## src/rtl/adbg_cpu_halt_group_ctrl.sv

```systemverilog
// ----------------------------------------------------------------------------
// adbg_cpu_halt_group_ctrl
//
// Cross-core halt/resume sequencer for a group of CPU debug modules. A
// breakpoint on any group member, or a debugger group halt request, stalls
// every core in the group. The block then waits for every member to report
// halted, and later releases the group on a resume request and waits for
// every member to leave the halted state. A shared wait counter bounds both
// waits so that an unresponsive core cannot hang the debugger.
//
// Ports:
//   cpu_clk_i        block clock, all state updates on the rising edge
//   rst_i            synchronous active-high reset
//   group_mask_i     cores in the halt group (captured at the trigger only)
//   dbg_stall_req_i  per-core manual stall from the debug modules (level)
//   cpu_bp_i         per-core breakpoint/trap indication (level)
//   cpu_halted_i     per-core "halted" acknowledge
//   halt_req_i       one-cycle group halt request
//   resume_req_i     one-cycle group resume request
//   cpu_stall_o      stall to each core
//   group_state_o    0=RUN, 1=HALTING, 2=HALTED, 3=RESUMING
//   halt_set_o       group mask captured at the trigger
//   bp_cause_o       sticky record of group cores that raised a breakpoint
//   timeout_o        sticky: the last HALTING/RESUMING wait expired
//   busy_o           high while HALTING or RESUMING
// ----------------------------------------------------------------------------
module adbg_cpu_halt_group_ctrl #(
    parameter int NB_CORES     = 4,
    parameter int HALT_TIMEOUT = 255
) (
    input  logic                cpu_clk_i,
    input  logic                rst_i,
    input  logic [NB_CORES-1:0] group_mask_i,
    input  logic [NB_CORES-1:0] dbg_stall_req_i,
    input  logic [NB_CORES-1:0] cpu_bp_i,
    input  logic [NB_CORES-1:0] cpu_halted_i,
    input  logic                halt_req_i,
    input  logic                resume_req_i,
    output logic [NB_CORES-1:0] cpu_stall_o,
    output logic [1:0]          group_state_o,
    output logic [NB_CORES-1:0] halt_set_o,
    output logic [NB_CORES-1:0] bp_cause_o,
    output logic                timeout_o,
    output logic                busy_o
);

    localparam int CNT_W = $clog2(HALT_TIMEOUT + 1);
    // Last counter value of a wait: the wait lasts exactly HALT_TIMEOUT cycles.
    localparam logic [CNT_W-1:0] CNT_LAST = CNT_W'(HALT_TIMEOUT - 1);
    localparam logic [CNT_W-1:0] CNT_ONE  = CNT_W'(1);
    localparam logic [NB_CORES-1:0] MASK_ZERO = {NB_CORES{1'b0}};

    typedef enum logic [1:0] {
        ST_RUN      = 2'd0,
        ST_HALTING  = 2'd1,
        ST_HALTED   = 2'd2,
        ST_RESUMING = 2'd3
    } state_t;

    state_t              state_r;
    logic [NB_CORES-1:0] halt_set_r;
    logic [NB_CORES-1:0] bp_cause_r;
    logic                timeout_r;
    logic [CNT_W-1:0]    cnt_r;

    logic                trig_s;
    logic [NB_CORES-1:0] grp_bp_s;
    logic [NB_CORES-1:0] new_bp_s;
    logic                all_halted_s;
    logic                none_halted_s;

    // Every member of the set has acknowledged the halt (true for an empty set).
    function automatic logic all_acked(input logic [NB_CORES-1:0] halted,
                                       input logic [NB_CORES-1:0] set);
        return ((halted & set) == set);
    endfunction

    // No member of the set still reports halted.
    function automatic logic none_acked(input logic [NB_CORES-1:0] halted,
                                        input logic [NB_CORES-1:0] set);
        return ((halted & set) == {NB_CORES{1'b0}});
    endfunction

    // Trigger and handshake decode from the current inputs and captured set.
    always_comb begin
        grp_bp_s      = cpu_bp_i & group_mask_i;
        new_bp_s      = cpu_bp_i & halt_set_r;
        trig_s        = halt_req_i | (|grp_bp_s);
        all_halted_s  = all_acked(cpu_halted_i, halt_set_r);
        none_halted_s = none_acked(cpu_halted_i, halt_set_r);
    end

    // Group sequencer: state, captured set, breakpoint cause, timeout, counter.
    always_ff @(posedge cpu_clk_i) begin
        if (rst_i) begin
            state_r    <= ST_RUN;
            halt_set_r <= MASK_ZERO;
            bp_cause_r <= MASK_ZERO;
            timeout_r  <= 1'b0;
            cnt_r      <= '0;
        end else begin
            case (state_r)
                ST_RUN: begin
                    if (trig_s) begin
                        state_r    <= ST_HALTING;
                        halt_set_r <= group_mask_i;
                        bp_cause_r <= grp_bp_s;
                        timeout_r  <= 1'b0;
                        cnt_r      <= '0;
                    end
                end
                ST_HALTING: begin
                    bp_cause_r <= bp_cause_r | new_bp_s;
                    cnt_r      <= cnt_r + CNT_ONE;
                    // A complete acknowledge wins over an expiring counter.
                    if (all_halted_s) begin
                        state_r <= ST_HALTED;
                        cnt_r   <= '0;
                    end else if (cnt_r == CNT_LAST) begin
                        state_r   <= ST_HALTED;
                        timeout_r <= 1'b1;
                        cnt_r     <= '0;
                    end
                end
                ST_HALTED: begin
                    bp_cause_r <= bp_cause_r | new_bp_s;
                    // halt_req_i has no effect here, so resume wins a tie.
                    if (resume_req_i) begin
                        state_r   <= ST_RESUMING;
                        timeout_r <= 1'b0;
                        cnt_r     <= '0;
                    end
                end
                ST_RESUMING: begin
                    cnt_r <= cnt_r + CNT_ONE;
                    if (none_halted_s) begin
                        state_r    <= ST_RUN;
                        halt_set_r <= MASK_ZERO;
                        cnt_r      <= '0;
                    end else if (cnt_r == CNT_LAST) begin
                        state_r    <= ST_RUN;
                        halt_set_r <= MASK_ZERO;
                        timeout_r  <= 1'b1;
                        cnt_r      <= '0;
                    end
                end
                default: begin
                    state_r    <= ST_RUN;
                    halt_set_r <= MASK_ZERO;
                    bp_cause_r <= MASK_ZERO;
                    timeout_r  <= 1'b0;
                    cnt_r      <= '0;
                end
            endcase
        end
    end

    // Output decode: group stall applies only while the group is being held.
    always_comb begin
        cpu_stall_o = dbg_stall_req_i;
        busy_o      = 1'b0;
        if ((state_r == ST_HALTING) || (state_r == ST_HALTED)) begin
            cpu_stall_o = dbg_stall_req_i | halt_set_r;
        end else begin
            cpu_stall_o = dbg_stall_req_i;
        end
        if ((state_r == ST_HALTING) || (state_r == ST_RESUMING)) begin
            busy_o = 1'b1;
        end else begin
            busy_o = 1'b0;
        end
        group_state_o = state_r;
        halt_set_o    = halt_set_r;
        bp_cause_o    = bp_cause_r;
        timeout_o     = timeout_r;
    end

endmodule

```

## config.mk

```make
export PLATFORM = ihp-sg13g2
export DESIGN_NAME = adbg_cpu_halt_group_ctrl
export DESIGN_NICKNAME = d
export VERILOG_FILES = /design/src/rtl/adbg_cpu_halt_group_ctrl.sv
export SDC_FILE = /design/constraint.sdc
export NUM_CORES = 1
export LEC_CHECK = 0
export ABC_AREA = 1
export BUFFER_PORTS_ARGS = -buffer_cell sg13g2_buf_4
export CAP_MARGIN = 20
export CORE_AREA = 20 20 86 89
export CTS_CLUSTER_SIZE = 7
export DETAILED_ROUTE_END_ITERATION = 8
export DIE_AREA = 0 0 106 109
export HOLD_SLACK_MARGIN = 0.15
export PLACE_DENSITY = 0.85
export SLEW_MARGIN = 20
export SYNTH_ARGS = -nofsm -noshare
export SYNTH_HDL_FRONTEND = slang
export SYNTH_SLANG_ARGS = --single-unit
```

## constraint.sdc

```tcl
create_clock -name cpu_clk_i -period 1.2 [get_ports cpu_clk_i]
set_clock_uncertainty 0.05 [all_clocks]
set_input_delay 0.3 -clock cpu_clk_i [delete_from_list [all_inputs] [get_ports cpu_clk_i]]
set_output_delay 0.3 -clock cpu_clk_i [all_outputs]
set_load 0.02 [all_outputs]
```

==> flow_metrics.tcl, run 1 <==
set metrics [dict create \
    status "finished, violations left" \
    violations "negative setup slack" \
    synth_compound_area_share_pct 15.9 \
    area_growth_pct 37.7 \
    dieWidth_microns 106 \
    antenna_left 0 \
    grt_usage_pct 6.24 \
    yosysSeqAreaShare_pct 42.6 \
    antenna_found_initial 0 \
    setup_tns_ns -0.0558 \
    synthSimpleGateAreaFrac_pct 31.3 \
    crit_required_ns 0.85 \
    pin_count 36 \
    drt_wl_total_microns 4990 \
    crit_path_end_kind "output pin" \
    portBuffers 35 \
    gp_congestion 0.493 \
    power.density_nw_per_um2 695 \
    post_dp_cell_area_sq_um 2830 \
    cts_buffers 5 \
    core_sq_um 4230 \
    final_nets 253 \
    ys_types 18 \
    synth_seq_cells 19 \
    period_share_pct 102 \
    worstPathArrival_ns 0.87 \
    place_ws_ns 0.0697 \
    netlist_area_sq_um 2180 \
    final_cell_area_sq_um 3010 \
    layout-drive-gt1-share_pct 27.6 \
    finalHoldViolCount 0 \
    final_cell_mix "nand2_1 (40), buf_4 (31), a21oi_1 (23)" \
    synth.area.top_cells "dfrbpq_1 (43%), nand2_1 (14%), a21oi_1 (10%), nand2_2 (5.0%), a21o_1 (4.7%)" \
    fin_util_pct 71.2 \
    vias 1228 \
    grt_pass1_vias 1244 \
    synth_mux_area_share_pct 0 \
    cts_buffer_depth 2 \
    num_tap_cells 0 \
    slew_headroom_pct 91.8 \
    leakagePower_nw 95.7 \
    ys_warn_count 1 \
    drv_fanout 0 \
    synth_xor_xnor_area_share_pct 4.65 \
    initial_core_util_pct 51.7 \
    netlist.area_leader.share_pct 42.6 \
    overflow 0 \
    vdd_drop_max_v 0.00857 \
    grt_pass1_wl_microns 7870 \
    start_kind "flip-flop" \
    slew_violations 0 \
    worstSetupPathType "reg2out" \
    grt_setup_unrepaired "true" \
    viasPerCell 5.29 \
    hp-class "in2reg" \
    setup_viol 4 \
    root_buffer "buf_2" \
    chipHeight_microns 109 \
    rows 17 \
    cts_max_level 2 \
    grt_max_degree 9 \
    cts_tree "built" \
    drcViolationCount 0 \
    maxCapViolCount 0 \
    diodes 0 \
    fin_ws_ns -0.0216 \
    cts_sinks 19 \
    min_period_ns 1.22 \
    dieArea_sq_um 11600 \
    insertion_delay_ns 0.19 \
    drt-pass1-iter-count 4 \
    max_freq_mhz 819 \
    routedWlPerCell_microns 21.5 \
    final_common_cell "nand2_1" \
    netlist_instances 162 \
    drt_iter0_markers 79 \
    nFillCells 208 \
    worstMarginPinSlew_ns 0.205 \
    hpwl_microns 3800 \
    synth_comb_area_leader "simple AND/OR/NAND/NOR gates" \
    seq_area_sq_um 934 \
    worstPathMaxFanout 4 \
    clk_pin_slew_ns 0.06 \
    syn_area_per_cell_sq_um 13.5 \
    multiInputGateArea_sq_um 1150 \
    synth.largest_area_cell "dfrbpq_1" \
    holdBufCountCts 0 \
]
-- where the power goes --
part | total [W] | internal [W] | switching, W
clock network | 0.000223 | 0.0000855 | 0.000138
logic | 0.000814 | 0.000371 | 0.000442
registers | 0.00105 | 0.000993 | 0.0000602
-- sequential cells by signal, indices dropped and copies added, names as in the netlist --
| name | count |
|---|---|
| group_state_o | 2 |
| timeout_o | 1 |
| cnt_r | 8 |
| halt_set_o | 4 |
| bp_cause_o | 4 |
-- worst max-delay path, stage by stage (launching register included) --
cell and delay [ns]:
dfrbpq_2 0.20, xor2_1 0.16, buf_2 0.12, a21o_1 0.12, buf_8 0.08
-- stage by stage --
stage | hold slack (ns) | cells | total power [W]
after global placement | 0.226 | 216 | 0.00173
after detailed placement | 0.231 | 216 | 0.00175
after floorplan | 0.251 | 180 | 0.00146
after CTS | 0.203 | 229 | 0.00204
final | 0.212 | 232 | 0.00209
after global routing | 0.200 | 232 | 0.00221
-- area by class of cell --
class	instances	area share [%]
inverter	16	3.26
sequential	19	31.1
clock inverter	1	0.181
multi-input combinational	124	38.1
clock buffer	5	1.51
tie	19	4.58
timing repair buffer	48	21.3
-- synthesized netlist by cell type, drive strengths merged --
cell and instances:
nand2b 1, xor2 2, inv 16, buf 2, nor2 16, nor2b 7
nor3 1, tiehi 1, dfrbpq 19, nand2 51, xnor2 5, a21oi 26
a21o 8, nand3 7
-- timing repair --
action / 4_1_cts / 5_1_grt
hold endpoints to repair: 0 / 0
endpoints found under the setup margin: 4 / 19
setup buffers: 7 / 5
resized for setup: 5 / 4
pin swaps: 2 / 4
-- logic make-up (layout without fill, tap and decap cells) --
kind of cell / after synthesis / after routing
other cells: 1 / 19
compound gates: 34 / 34
simple gates: 83 / 83
buf+inv: 18 / 70
xor+xnor: 7 / 7
flops: 19 / 19
-- routing by layer --
metal | vias to the layer above | GRT usage, % | routed length [microns]
Metal4 | 0 | 0.490 | 256
Metal2 | 533 | 16.9 | 2950
Metal1 | 653 | - | -
Metal5 | - | 0 | 0
Metal3 | 42 | 8.57 | 1790
-- worst paths after layout --
path,endpoint,start,cells past startpoint,slack (ns)
max,cpu_stall_o[3],group_state_o[0],4,-0.02
min,cnt_r[3],rst_i,2,0.21
max reg2reg,cnt_r[5],group_state_o[1],8,0.09
min reg2reg,bp_cause_o[1],bp_cause_o[1],2,0.25
Power figures use the tool's default switching activity.
==> run 2: changes to the inputs <==
--- a/config.mk
+++ b/config.mk
@@ -8,12 +8,12 @@
 export ABC_AREA = 1
 export BUFFER_PORTS_ARGS = -buffer_cell sg13g2_buf_4
 export CAP_MARGIN = 20
-export CORE_AREA = 20 20 86 89
+export CORE_AREA = 20 20 95 98
 export CTS_CLUSTER_SIZE = 7
 export DETAILED_ROUTE_END_ITERATION = 8
-export DIE_AREA = 0 0 106 109
+export DIE_AREA = 0 0 115 118
 export HOLD_SLACK_MARGIN = 0.15
-export PLACE_DENSITY = 0.85
+export PLACE_DENSITY = 0.69
 export SLEW_MARGIN = 20
 export SYNTH_ARGS = -nofsm -noshare
 export SYNTH_HDL_FRONTEND = slang
==> flow_metrics.tcl, run 2 (synthesis gave the netlist of run 1 again) <==
set metrics [dict create \
    final_cell_mix "nand2_1 (40), buf_4 (37), a21oi_1 (23)" \
    start_kind "flip-flop" \
    area_growth_pct 37.3 \
    drcViolationCount 0 \
    top_register "cnt_r" \
    cts_buffer_depth 2 \
    num_tap_cells 0 \
    layout-drive-gt1-share_pct 27.6 \
    vias 1187 \
    routedWlPerCell_microns 20.7 \
    setup_tns_ns 0 \
    slew_headroom_pct 92.1 \
    cts_buffers 5 \
    hpwl_microns 3830 \
    final_nets 249 \
    crit_path_end_kind "output pin" \
    grt_max_degree 9 \
    largest_register_ffs 8 \
    maxCapViolCount 0 \
    dp_cells 217 \
    grt_pass1_wl_microns 7570 \
    holdBufCountCts 0 \
    r2r_cells 8 \
    portBuffers 35 \
    layout.cells.non_filler 228 \
    worstPathArrival_ns 0.84 \
    vdd_drop_max_v 0.0126 \
    drv_fanout 0 \
    slew_violations 0 \
    rows 19 \
    worstMarginPinSlew_ns 0.199 \
    core_sq_um 5340 \
    antenna_left 0 \
    worstPathMaxFanout 5 \
    initial_core_util_pct 40.9 \
    period_share_pct 99.5 \
    final_common_cell "nand2_1" \
    setup_viol 0 \
    power.density_nw_per_um2 705 \
    status "finished clean" \
    holdPathStages 2 \
    drt_wl_total_microns 4710 \
    chipHeight_microns 118 \
    viasPerCell 5.21 \
    cts_tree "built" \
    gp_congestion 0.457 \
    grt_pass1_vias 1227 \
    max_freq_mhz 838 \
    crit_required_ns 0.85 \
    finalHoldViolCount 0 \
    min_period_ns 1.19 \
    drt_iter0_markers 66 \
    clk_pin_slew_ns 0.04 \
    grt_setup_unrepaired "true" \
    overflow 0 \
    worstSetupPathType "reg2out" \
    grt_usage_pct 5.18 \
    root_buffer "buf_4" \
    dieWidth_microns 115 \
    insertion_delay_ns 0.19 \
    pin_count 36 \
    diodes 0 \
    cts_sinks 19 \
    drt-pass1-iter-count 4 \
    reg2reg_setup_slack_ns 0.08 \
    leakagePower_nw 163 \
    antenna_found_initial 0 \
    dieArea_sq_um 13600 \
    hp-class "reg2reg" \
    cts_max_level 2 \
]
## run 2: worst max-delay path, cell delays in order (launching register included)
cell	delay, ns
dfrbpq_2	0.20
xor2_1	0.19
a21o_1	0.18
buf_8	0.09
## run 2: final timing paths
kind | endpoint | from
max reg2reg | cnt_r[2] | group_state_o[0]
max | cpu_stall_o[0] | group_state_o[1]
min reg2reg | bp_cause_o[0] | bp_cause_o[0]
min | bp_cause_o[0] | bp_cause_o[0]
## run 2: layout make-up
cell class | count | area, sq um
flip-flops and latches | 19 | 934
clock buffers | 5 | 72.6
fillers | 314 | 2340
inverters | 16 | 98.0
clock inverters | 1 | 5.44
repair buffers | 44 | 601
tie cells | 19 | 138
multi-input cells | 124 | 1150
## run 2: stage by stage
stage | util, % | hold WS (ns) | setup slack (ns) | total power, W | area (sq um)
finish | 56.1 | 0.235 | 0.00651 | 0.00211 | 3000
global route | 56.1 | 0.253 | -0.0655 | 0.00224 | 3000
CTS | 55.4 | 0.240 | -0.00977 | 0.00211 | 2960
detailed placement | 53.1 | 0.230 | 0.0735 | 0.00176 | 2840
global placement | 53.1 | 0.228 | 0.113 | 0.00175 | 2840
floorplan | - | 0.251 | 0.178 | 0.00146 | 2320
## run 2: layer usage
metal / vias up / global-route usage (%) / routed length, microns
Metal2: 527 / 13.3 / 2700
Metal3: 14 / 7.93 / 1950
Metal5: - / 0 / 0
Metal1: 646 / - / -
Metal4: 0 / 0 / 65
## run 2: where the power goes
group	switching (W)	internal (W)	total (W)
Clock	0.000143	0.000155	0.000298
Sequential	0.0000561	0.000998	0.00105
Combinational	0.000423	0.000339	0.000762
## run 2: timing repair
action | 4_1_cts | 5_1_grt
setup buffers | 6 | 2
endpoints found under the setup margin | 4 | 23
hold endpoints to repair | 0 | 0
gates resized for setup | 2 | 6
pin swaps | 2 | 5
==> run 3: changes to the inputs <==
--- a/config.mk
+++ b/config.mk
@@ -14,6 +14,7 @@
 export DIE_AREA = 0 0 115 118
 export HOLD_SLACK_MARGIN = 0.15
 export PLACE_DENSITY = 0.69
+export REMOVE_ABC_BUFFERS = 1
 export SLEW_MARGIN = 20
 export SYNTH_ARGS = -nofsm -noshare
 export SYNTH_HDL_FRONTEND = slang
==> flow_metrics.tcl, run 3 (synthesis gave the netlist of run 1 again) <==
set metrics [dict create \
    status "finished clean" \
    finalHoldViolCount 0 \
    drcViolationCount 0 \
    cts_max_level 2 \
    fin_util_pct 56.3 \
    final_nets 251 \
    core_sq_um 5340 \
    cts_sinks 19 \
    cts_buffer_depth 2 \
    gp_congestion 0.456 \
    largest_register_ffs 8 \
    initial_core_util_pct 40.9 \
    fin_ws_ns 0.0113 \
    insertion_delay_ns 0.19 \
    portBuffers 35 \
    grt_setup_unrepaired "true" \
    num_tap_cells 0 \
    start_kind "flip-flop" \
    worstPathMaxFanout 4 \
    drt-pass1-iter-count 4 \
    nFillCells 302 \
    dieWidth_microns 115 \
    routedWlPerCell_microns 20.7 \
    power.density_nw_per_um2 708 \
    layout-drive-gt1-share_pct 27.8 \
    antenna_left 0 \
    slew_headroom_pct 92.2 \
    worstMarginPinSlew_ns 0.196 \
    pin_count 36 \
    layout.cells.non_filler 230 \
    hpwl_microns 3830 \
    grt_usage_pct 5.03 \
    antenna_found_initial 0 \
    grt_pass1_wl_microns 7380 \
    diodes 0 \
    grt_max_degree 9 \
    cts_tree "built" \
    vias 1207 \
    finalPower_w 0.00213 \
    chipHeight_microns 118 \
    crit_required_ns 0.85 \
    viasPerCell 5.25 \
    crit_path_end_kind "output pin" \
    worstSetupPathType "reg2out" \
    setup_viol 0 \
    cts_buffers 5 \
    grt_pass1_vias 1194 \
    vdd_drop_max_v 0.00413 \
    min_period_ns 1.19 \
    drt_wl_total_microns 4750 \
    leakagePower_nw 164 \
    worstPathArrival_ns 0.84 \
    period_share_pct 99.1 \
    final_cell_mix "nand2_1 (41), buf_4 (37), a21oi_1 (24)" \
    drv_fanout 0 \
    overflow 0 \
    drt_iter0_markers 75 \
    place_ws_ns 0.0728 \
    rows 19 \
    hp-class "in2reg" \
    area_growth_pct 37.6 \
    max_freq_mhz 841 \
    root_buffer "buf_4" \
    dp_cells 217 \
    final_common_cell "nand2_1" \
    post_dp_cell_area_sq_um 2840 \
    top_register "cnt_r" \
    slew_violations 0 \
    maxCapViolCount 0 \
    clk_pin_slew_ns 0.04 \
    final_cell_area_sq_um 3010 \
    dieArea_sq_um 13600 \
]
==> run 3: changes by cell type in the layout (fill, tap and decap cells not counted), sizes merged <==
cell / previous run / this run
buf: 49 / 51
==> run 3: where the power goes <==
group / total, W / internal [W] / switching, W
clock network: 0.000296 / 0.000155 / 0.000140
logic: 0.000775 / 0.000353 / 0.000422
registers: 0.00106 / 0.000998 / 0.0000592
total: 0.00213 / 0.00151 / 0.000621
==> run 3: final timing paths <==
path              slack (ns)  cells past startpoint              from        endpoint
setup / recovery        0.01                      4  group_state_o[1]  cpu_stall_o[3]
hold / removal          0.22                      2             rst_i   halt_set_o[2]
setup reg to reg        0.06                      9  group_state_o[0]        cnt_r[6]
hold reg to reg         0.23                      2     bp_cause_o[0]   bp_cause_o[0]
==> run 3: repair_timing <==
action,4_1_cts,5_1_grt
gates resized for setup,2,6
hold buffers,0,0
hold endpoints to repair,0,0
setup buffers,4,3
endpoints found under the setup margin,4,22
pin swaps,1,3
==> run 3: final cells by class <==
| class | instances | area, sq um | area share, % |
|---|---|---|---|
| clock buffers | 5 | 72.6 | 2.41 |
| flip-flops and latches | 19 | 934 | 31.1 |
| clock inverters | 1 | 5.44 | 0.181 |
| multi-input cells | 124 | 1140 | 37.8 |
| repair buffers | 46 | 619 | 20.6 |
| inverters | 16 | 99.8 | 3.32 |
| tie cells | 19 | 138 | 4.59 |
==> run 3: per-layer routing <==
layer   wire length, microns  up-vias  track usage (%)
Metal1                     -      649                -
Metal4                   132        0                0
Metal5                     0        -                0
Metal3                  1850       29             7.27
Metal2                  2780      529             13.5
==> run 3: critical path, cell delays in order, from the launching register on <==
cell and delay (ns):
dfrbpq_2 0.20, xor2_1 0.13, buf_1 0.11, a21o_1 0.13, buf_8 0.09
==> run 3: stage by stage <==
stage | TNS (ns) | hold slack [ns]
floorplan | 0 | 0.245
global placement | 0 | 0.226
detailed placement | 0 | 0.229
CTS | 0 | 0.215
global route | -0.157 | 0.210
finish | 0 | 0.223
